File: config.mk
export PLATFORM = ihp-sg13g2
export DESIGN_NAME = ks_sum_stage
export DESIGN_NICKNAME = d
export VERILOG_FILES = /design/src/rtl/ks_pkg.sv /design/src/rtl/ks_skid_buf.sv /design/src/rtl/ks_sum_stage.sv
export SDC_FILE = /design/constraint.sdc
export NUM_CORES = 1
export LEC_CHECK = 0
export BUFFER_PORTS_ARGS = -buffer_cell sg13g2_buf_2
export CORE_AREA = 18 18 129 132
export CTS_CLUSTER_SIZE = 6
export DETAILED_ROUTE_END_ITERATION = 7
export DIE_AREA = 0 0 147 150
export PLACE_DENSITY = 0.88
export REMOVE_ABC_BUFFERS = 1
export SYNTH_ARGS = -nofsm -noshare
export SYNTH_HDL_FRONTEND = slang
export SYNTH_SLANG_ARGS = --single-unit
File: constraint.sdc
create_clock -name clk -period 3.4 [get_ports clk]
set_input_delay 1.02 -clock clk [delete_from_list [all_inputs] [get_ports clk]]
set_output_delay 1.02 -clock clk [all_outputs]
set_load 0.1 [all_outputs]
File: src/rtl/ks_pkg.sv
// Shared types for the Kogge-Stone sum stage: the packed result word layout
// and the state encoding of the two-entry skid buffer.
package ks_pkg;

  localparam int KS_WIDTH = 16;
  localparam int KS_TAG_W = 4;

  typedef struct packed {
    logic [KS_TAG_W-1:0] tag;
    logic                neg;
    logic                zero;
    logic                ovf;
    logic                cout;
    logic [KS_WIDTH-1:0] sum;
  } ks_result_t;

  localparam int KS_RES_W = $bits(ks_result_t);

  typedef enum logic [1:0] {
    STATE_EMPTY = 2'd0,
    STATE_ONE   = 2'd1,
    STATE_FULL  = 2'd2
  } ks_state_e;

endpackage

File: src/rtl/ks_skid_buf.sv
// Two-entry valid/ready skid buffer. o_ready is a flop so the upstream ready
// path is cut from the downstream one; order is preserved.
module ks_skid_buf
  import ks_pkg::*;
#(
  parameter int DATA_W = KS_RES_W
) (
  input  logic              clk,
  input  logic              rst_n,
  input  logic              i_valid,
  output logic              o_ready,
  input  logic [DATA_W-1:0] i_data,
  output logic              o_valid,
  input  logic              i_ready,
  output logic [DATA_W-1:0] o_data
);

  ks_state_e         r_state;
  ks_state_e         w_state_nxt;
  logic              r_ready;
  logic [DATA_W-1:0] r_main;
  logic [DATA_W-1:0] r_skid;
  logic              w_in_xfer;
  logic              w_out_xfer;
  logic              w_load_main_in;
  logic              w_load_main_skid;
  logic              w_load_skid;

  assign o_ready    = r_ready;
  assign o_valid    = (r_state != STATE_EMPTY);
  assign o_data     = r_main;
  assign w_in_xfer  = i_valid & r_ready;
  assign w_out_xfer = o_valid & i_ready;

  always_comb begin
    w_state_nxt      = r_state;
    w_load_main_in   = 1'b0;
    w_load_main_skid = 1'b0;
    w_load_skid      = 1'b0;
    case (r_state)
      STATE_EMPTY: begin
        if (w_in_xfer) begin
          w_load_main_in = 1'b1;
          w_state_nxt    = STATE_ONE;
        end
      end
      STATE_ONE: begin
        if (w_in_xfer && w_out_xfer) begin
          w_load_main_in = 1'b1;
        end else if (w_in_xfer) begin
          w_load_skid = 1'b1;
          w_state_nxt = STATE_FULL;
        end else if (w_out_xfer) begin
          w_state_nxt = STATE_EMPTY;
        end
      end
      STATE_FULL: begin
        // ready is low here, so only the drain side can move
        if (w_out_xfer) begin
          w_load_main_skid = 1'b1;
          w_state_nxt      = STATE_ONE;
        end
      end
      default: w_state_nxt = STATE_EMPTY;
    endcase
  end

  always_ff @(posedge clk or negedge rst_n) begin
    if (!rst_n) begin
      r_state <= STATE_EMPTY;
      r_ready <= 1'b1;
    end else begin
      r_state <= w_state_nxt;
      r_ready <= (w_state_nxt != STATE_FULL);
    end
  end

  always_ff @(posedge clk or negedge rst_n) begin
    if (!rst_n) begin
      r_main <= '0;
      r_skid <= '0;
    end else begin
      if (w_load_main_in) begin
        r_main <= i_data;
      end else if (w_load_main_skid) begin
        r_main <= r_skid;
      end
      if (w_load_skid) begin
        r_skid <= i_data;
      end
    end
  end

endmodule

File: src/rtl/ks_sum_stage.sv
// Sum/flag stage after the Kogge-Stone prefix network: forms sum and status
// flags, buffers them through a skid buffer and keeps saturating statistics.
module ks_sum_stage
  import ks_pkg::*;
#(
  parameter int WIDTH = KS_WIDTH,
  parameter int TAG_W = KS_TAG_W,
  parameter int CNT_W = 16
) (
  input  logic             clk,
  input  logic             rst_n,
  input  logic             in_valid,
  output logic             in_ready,
  input  logic [WIDTH:0]   g_prefix,
  input  logic [WIDTH:0]   p_bit,
  input  logic [TAG_W-1:0] in_tag,
  output logic             out_valid,
  input  logic             out_ready,
  output logic [WIDTH-1:0] sum,
  output logic             cout,
  output logic             ovf,
  output logic             zero,
  output logic             neg,
  output logic [TAG_W-1:0] out_tag,
  input  logic             stat_clr,
  output logic [CNT_W-1:0] op_count,
  output logic [CNT_W-1:0] ovf_count
);

  localparam int              DATA_W  = TAG_W + 4 + WIDTH;
  localparam logic [CNT_W-1:0] CNT_MAX = {CNT_W{1'b1}};

  logic [WIDTH-1:0]  w_sum;
  logic              w_cout;
  logic              w_ovf;
  logic [DATA_W-1:0] w_res_in;
  logic [DATA_W-1:0] w_res_out;
  logic              w_out_xfer;
  logic              w_unused_p0;
  logic [CNT_W-1:0]  r_op_count;
  logic [CNT_W-1:0]  r_ovf_count;

  // p_bit[0] sits in the carry-in slot and carries no propagate information
  assign w_unused_p0 = p_bit[0];

  assign w_sum    = p_bit[WIDTH:1] ^ g_prefix[WIDTH-1:0];
  assign w_cout   = g_prefix[WIDTH];
  assign w_ovf    = g_prefix[WIDTH] ^ g_prefix[WIDTH-1];
  assign w_res_in = {in_tag, w_sum[WIDTH-1], (w_sum == '0), w_ovf, w_cout, w_sum};

  ks_skid_buf #(
    .DATA_W (DATA_W)
  ) u_skid (
    .clk     (clk),
    .rst_n   (rst_n),
    .i_valid (in_valid),
    .o_ready (in_ready),
    .i_data  (w_res_in),
    .o_valid (out_valid),
    .i_ready (out_ready),
    .o_data  (w_res_out)
  );

  assign {out_tag, neg, zero, ovf, cout, sum} = w_res_out;
  assign w_out_xfer = out_valid & out_ready;

  always_ff @(posedge clk or negedge rst_n) begin
    if (!rst_n) begin
      r_op_count  <= '0;
      r_ovf_count <= '0;
    end else if (stat_clr) begin
      r_op_count  <= '0;
      r_ovf_count <= '0;
    end else if (w_out_xfer) begin
      if (r_op_count != CNT_MAX) begin
        r_op_count <= r_op_count + 1'b1;
      end
      if (ovf && (r_ovf_count != CNT_MAX)) begin
        r_ovf_count <= r_ovf_count + 1'b1;
      end
    end
  end

  assign op_count  = r_op_count;
  assign ovf_count = r_ovf_count;

endmodule

Word-level counts from Yosys, hierarchy flattened
Index checks and enable logic that the tools add are counted.
{ "word_totals": {"elab_cells": 49, "in_bits": 43, "output_inout_bits": 58, "reg_bits": 83} }
{ "op_classes": {"eq_ne": 5, "reduce_logical": 11, "n_addsub": 2, "muxes": 21, "bitwise": 4} }
{ "op_table": {"columns": ["cell", "count"], "rows": [
  ["$mux 16", 6],
  ["$mux 24", 2],
  ["$add 16x1->16 const B", 2],
  ["$ne 16x16->1 const B", 2],
  ["$logic_not 16->1", 1],
  ["$xor 16x16->16", 1],
  ["$mux 2", 5],
  ["$reduce_bool 2->1", 5],
  ["$mux 1", 6],
  ["$pmux 2 s3", 1],
  ["$reduce_and 2->1", 2],
  ["$and 1x1->1", 2],
  ["$eq 2x1->1 const B", 1],
  ["$eq 2x2->1 const B", 1],
  ["$logic_and 1x1->1", 2],
  ["$logic_not 2->1", 1],
  ["$ne 2x2->1 const B", 1],
  ["$pmux 1 s2", 1],
  ["$xor 1x1->1", 1]
]} }

Depth between registers and ports, before layout
{ "logic_depth": {"word_depth": 7, "depth_mapped": 7} }

Modules after synthesis
From an unflattened synthesis, not the netlist that was laid out.
{ "unflattened": {"hier_cells": 359, "hier_area_um2": 7549.7} }
{ "modules_own_cells": {"columns": ["mod", "seq_area_each_um2", "area_per_inst_um2", "n_inst", "cells_per_inst"], "rows": [
  ["ks_skid_buf", 2498.4, 4129.6, 1, 147],
  ["ks_sum_stage", 1567.6, 3420.1, 1, 212]
]} }

Least setup slack after synthesis
Ideal clock, no wire load.
{ "synth_timing": {"path_type": "input-to-reg", "startpoint": "in out_ready", "endpoint": "reg r_op_count[15], in the netlist op_count[15]", "setup_ns": 0.125, "setup_slack_ns": 1.429, "arrival_time_ns": 1.846, "path_stages": 6, "cell_sequence": "o21ai_1 buf_1 nor4_2 nand4_1 or2_1 a21oi_2"} }
{ "synth_via": {"elab_chain_len": 3} }
{ "synth_rtl": {"columns": ["item", "line_no", "source"], "rows": [
  ["from (decl)", "ks_sum_stage.sv:18", "input logic out_ready,"],
  ["$and 1x1->1", "ks_sum_stage.sv:65", "assign w_out_xfer = out_valid & out_ready;"],
  ["$reduce_bool 2->1 (no source line)", null, null],
  ["$reduce_and 2->1 (no source line)", null, null],
  ["to (signal assigned)", "ks_sum_stage.sv:76", "r_op_count <= r_op_count + 1'b1;"],
  ["to (decl)", "ks_sum_stage.sv:40", "logic [CNT_W-1:0] r_op_count;"]
]} }
Every way passes these cells.
A chain may end at the register's enable or synchronous reset.

Worst setup path in the final report
{ "layout_timing": {"startpoint": "in in_valid", "endpoint": "reg u_skid.r_skid[6]"} }
{ "layout_via": {"elab_chain_len": 4, "word_cells_on_any_way": 5} }
{ "layout_rtl": {"columns": ["item", "line_no", "source"], "rows": [
  ["from (decl)", "ks_sum_stage.sv:12", "input logic in_valid,"],
  ["$and 1x1->1 (*)", "ks_skid_buf.sv:32", "assign w_in_xfer = i_valid & r_ready;"],
  ["$mux 1 or $logic_and 1x1->1 (tied branches)", "ks_skid_buf.sv:50, ks_skid_buf.sv:48", null],
  ["$mux 1 (*)", "ks_skid_buf.sv:48", "if (w_in_xfer && w_out_xfer) begin"],
  ["$mux 1 (*)", "ks_skid_buf.sv:40", "case (r_state)"],
  ["to (signal assigned)", "ks_skid_buf.sv:89", "r_skid <= i_data;"],
  ["to (decl)", "ks_skid_buf.sv:22", "logic [DATA_W-1:0] r_skid;"]
]} }
Every way passes the cells marked *; elsewhere a longest branch is shown, timed or not.

==> flow_metrics.env <==
export IMPL_outcome="complete, but fails checks"
export IMPL_violations="fanout limit"
export IMPL_ys_seq_elements=81
export IMPL_coreArea_um2=12100
export IMPL_hold_class="reg2reg"
export IMPL_postRouteAntennaNets=0
export IMPL_p_int_mw=2.267
export IMPL_ctsRootBufferMaster="buf_4"
export IMPL_finalPower_mw=3.375
export IMPL_synth_common_cells="dfrbpq_1, inv_1, nor2_1, o21ai_1, a21oi_1"
export IMPL_max_freq_ghz=0.4758
export IMPL_cts_hold_fix_buffers=0
export IMPL_drv_slew=0
export IMPL_swShare=0.3283
export IMPL_post_cts_resized=0
export IMPL_pwr_share_seq=0.522
export IMPL_drt_wirelength_per_cell_um=25.51
export IMPL_worst_slew_margin_rel=0.8428
export IMPL_timing_final_hold_violations=0
export IMPL_yosysSeqAreaShare=0.5700
export IMPL_ys_warn_count=1
export IMPL_grt_pass1_vias=3330
export IMPL_clockBufferDepth=2
export IMPL_cp_arrival_ns=2.31
export IMPL_synth_top_area_share=0.5700
export IMPL_yosys_area_top_type="dfrbpq_1"
export IMPL_io_buffers=99
export IMPL_tns_ns=0
export IMPL_cts_setup_buffers=0
export IMPL_cts_tree="done"
export IMPL_grt_pass1_wl_um=21770
export IMPL_clock_latency_ns=0.34
export IMPL_synth_ff_type="dfrbpq_1"
export IMPL_grt_max_degree=17
export IMPL_drive_gt1_frac=0.2266
export IMPL_crit_fanout=8
export IMPL_critPathLaunchType="input pin"
export IMPL_well_tap_count=0
export IMPL_dpl_hpwl_um=10600
export IMPL_numClockSinks=81
export IMPL_worst_setup_path_type="in2reg"
export IMPL_grt_overflow_total=0
export IMPL_clkTransAtPathRegs_ns=0.03
export IMPL_drc=0
export IMPL_htreeDepth=4
export IMPL_p_switching_mw=1.108
export IMPL_worst_slew_pin_slew_ns=0.3942
export IMPL_areaGrowthSynthToFinish_pct=20.80
export IMPL_rsz0062_at_grt="no"
export IMPL_start_util=0.5753
export IMPL_synth_area_leaders="dfrbpq_1, nor2_1, xnor2_1"
export IMPL_power_density_nw_per_um2=401.3
export IMPL_fp_row_count=29
export IMPL_track_usage=0.08769
export IMPL_max_vdd_ir_drop_mv=4.343
export IMPL_drv_fanout=1
export IMPL_post_route_min_period_ns=2.102
export IMPL_die_w_um=147
export IMPL_dieArea_um2=22050
export IMPL_synth_cells=392
export IMPL_drt_wl_total_um=13630
export IMPL_gp_congestion=0.5649
export IMPL_period_share=0.6181
export IMPL_end_kind="flop"
export IMPL_pwr_share_comb=0.293
export IMPL_cts_buffers_inserted=17
export IMPL_setup_viol=0
export IMPL_clkPwrFrac=0.185
export IMPL_antenna_found_initial=0
export IMPL_p_leak_nw=283.7
export IMPL_critical_path_required_ns=3.61
export IMPL_synth_area_um2=6962
export IMPL_io_pins=101
export IMPL_maxCapViolCount=0
export IMPL_synth_most_common_cell="dfrbpq_1"
export IMPL_fillers=559
export IMPL_n_antenna_cell=0
export IMPL_dr_pass1_iters=4
export IMPL_drt_vias_per_instance=6.011
export IMPL_syn_area_per_cell_um2=17.76
export IMPL_via_count=3210
export IMPL_skew_ns=0.003990
export IMPL_die_h_um=150
export IMPL_nets=564
export IMPL_drt_iter0_markers=196
export IMPL_synth_distinct_cells=28
## cells in the final DEF, fill, tap and decap left out, types with 2 or more instances in the layout
master	count
nand2_1	14
nor2b_1	9
and3_1	5
nor2_1	40
buf_2	99
dfrbpq_1	81
buf_1	29
nor3_1	13
buf_8	16
nand3_1	9
mux2_1	15
inv_1	57
and2_1	6
xnor2_1	20
a21oi_1	26
nand2b_1	3
a22oi_1	21
nor4_2	2
and4_1	2
nor4_1	8
nand4_1	7
a21oi_2	2
xor2_1	10
or2_1	4
o21ai_1	31
## kinds of logic (layout without fill, tap and decap cells)
group | Yosys count | in the layout | synth area share
AND/OR/NAND/NOR | 124 | 124 | 0.1611
AO/OA/AOI/OAI | 82 | 82 | 0.1151
flip-flops | 81 | 81 | 0.5700
buffers and inverters | 60 | 202 | 0.05213
XOR/XNOR | 30 | 30 | 0.06256
multiplexers | 15 | 15 | 0.03910
## per-layer routing
metal,vias up,track usage,routed length (um)
Metal4,0,0,317
Metal3,75,0.1366,6243
Metal1,1661,-,-
Metal2,1474,0.2260,7063
Metal5,-,0,0
## final timing paths
kind | endpoint | slack, ns | start | cells after the start
max | u_skid.r_skid[6]$_DFFE_PN0P_ | 1.30 | in_valid | 9
max reg2reg | u_skid.r_skid[6]$_DFFE_PN0P_ | 1.83 | u_skid.o_ready$_DFF_PN1_ | 8
min in group asynchronous | u_skid.o_data[0]$_DFFE_PN0P_ | 0.93 | rst_n | 1
max in group asynchronous | ovf_count[10]$_DFFE_PN0P_ | 1.70 | rst_n | 4
min reg2reg | u_skid.o_data[16]$_DFFE_PN0P_ | 0.30 | u_skid.o_data[16]$_DFFE_PN0P_ | 2
min | u_skid.o_data[16]$_DFFE_PN0P_ | 0.30 | u_skid.o_data[16]$_DFFE_PN0P_ | 2
## registers in the layout (all words and copies together) (netlist names)
register,flops
u_skid.o_ready,1
u_skid.r_state,2
u_skid.r_skid,23
ovf_count,16
op_count,16
u_skid.o_data,23
## critical path, cell delays in order
cell	delay, ns
buf_2	0.06
nand2b_1	0.13
nor2_1	0.13
and2_1	0.21
buf_1	0.21
buf_1	0.22
buf_1	0.20
nor2_1	0.06
a21oi_1	0.07
## area by class of cell
class,instances,area (um2),share of cell area
Inverter,42,228.6,0.02718
Clock buffer,17,391.9,0.04660
Timing Repair Buffer,128,1109,0.1318
Multi-Input combinational cell,251,2631,0.3128
Sequential cell,81,3968,0.4718
Clock inverter,15,81.65,0.009709
## power by group through the flow
stage | Sequential (mW) | Clock, mW | Combinational, mW
after detailed placement | 1.77 | 0 | 0.994
after floorplan | 2.24 | 0 | 0.275
after global routing | 1.78 | 0.678 | 1.05
after global placement | 1.76 | 0 | 0.972
final | 1.76 | 0.623 | 0.990
after CTS | 1.76 | 0.632 | 0.996
## per-stage QoR
| stage | utilization | setup slack [ns] | cell area, um2 | hold WS, ns | cells |
|---|---|---|---|---|---|
| after floorplan | - | 1.234 | 6828 | 0.2626 | 374 |
| after global placement | 0.6558 | 1.067 | 7936 | 0.2719 | 502 |
| after detailed placement | 0.6558 | 0.9615 | 7936 | 0.2903 | 502 |
| after CTS | 0.6949 | 1.304 | 8410 | 0.3013 | 534 |
| after global routing | 0.6949 | 1.217 | 8410 | 0.3142 | 534 |
| final | 0.6949 | 1.298 | 8410 | 0.3010 | 534 |
No activity file was read; power rests on OpenSTA's default activity.
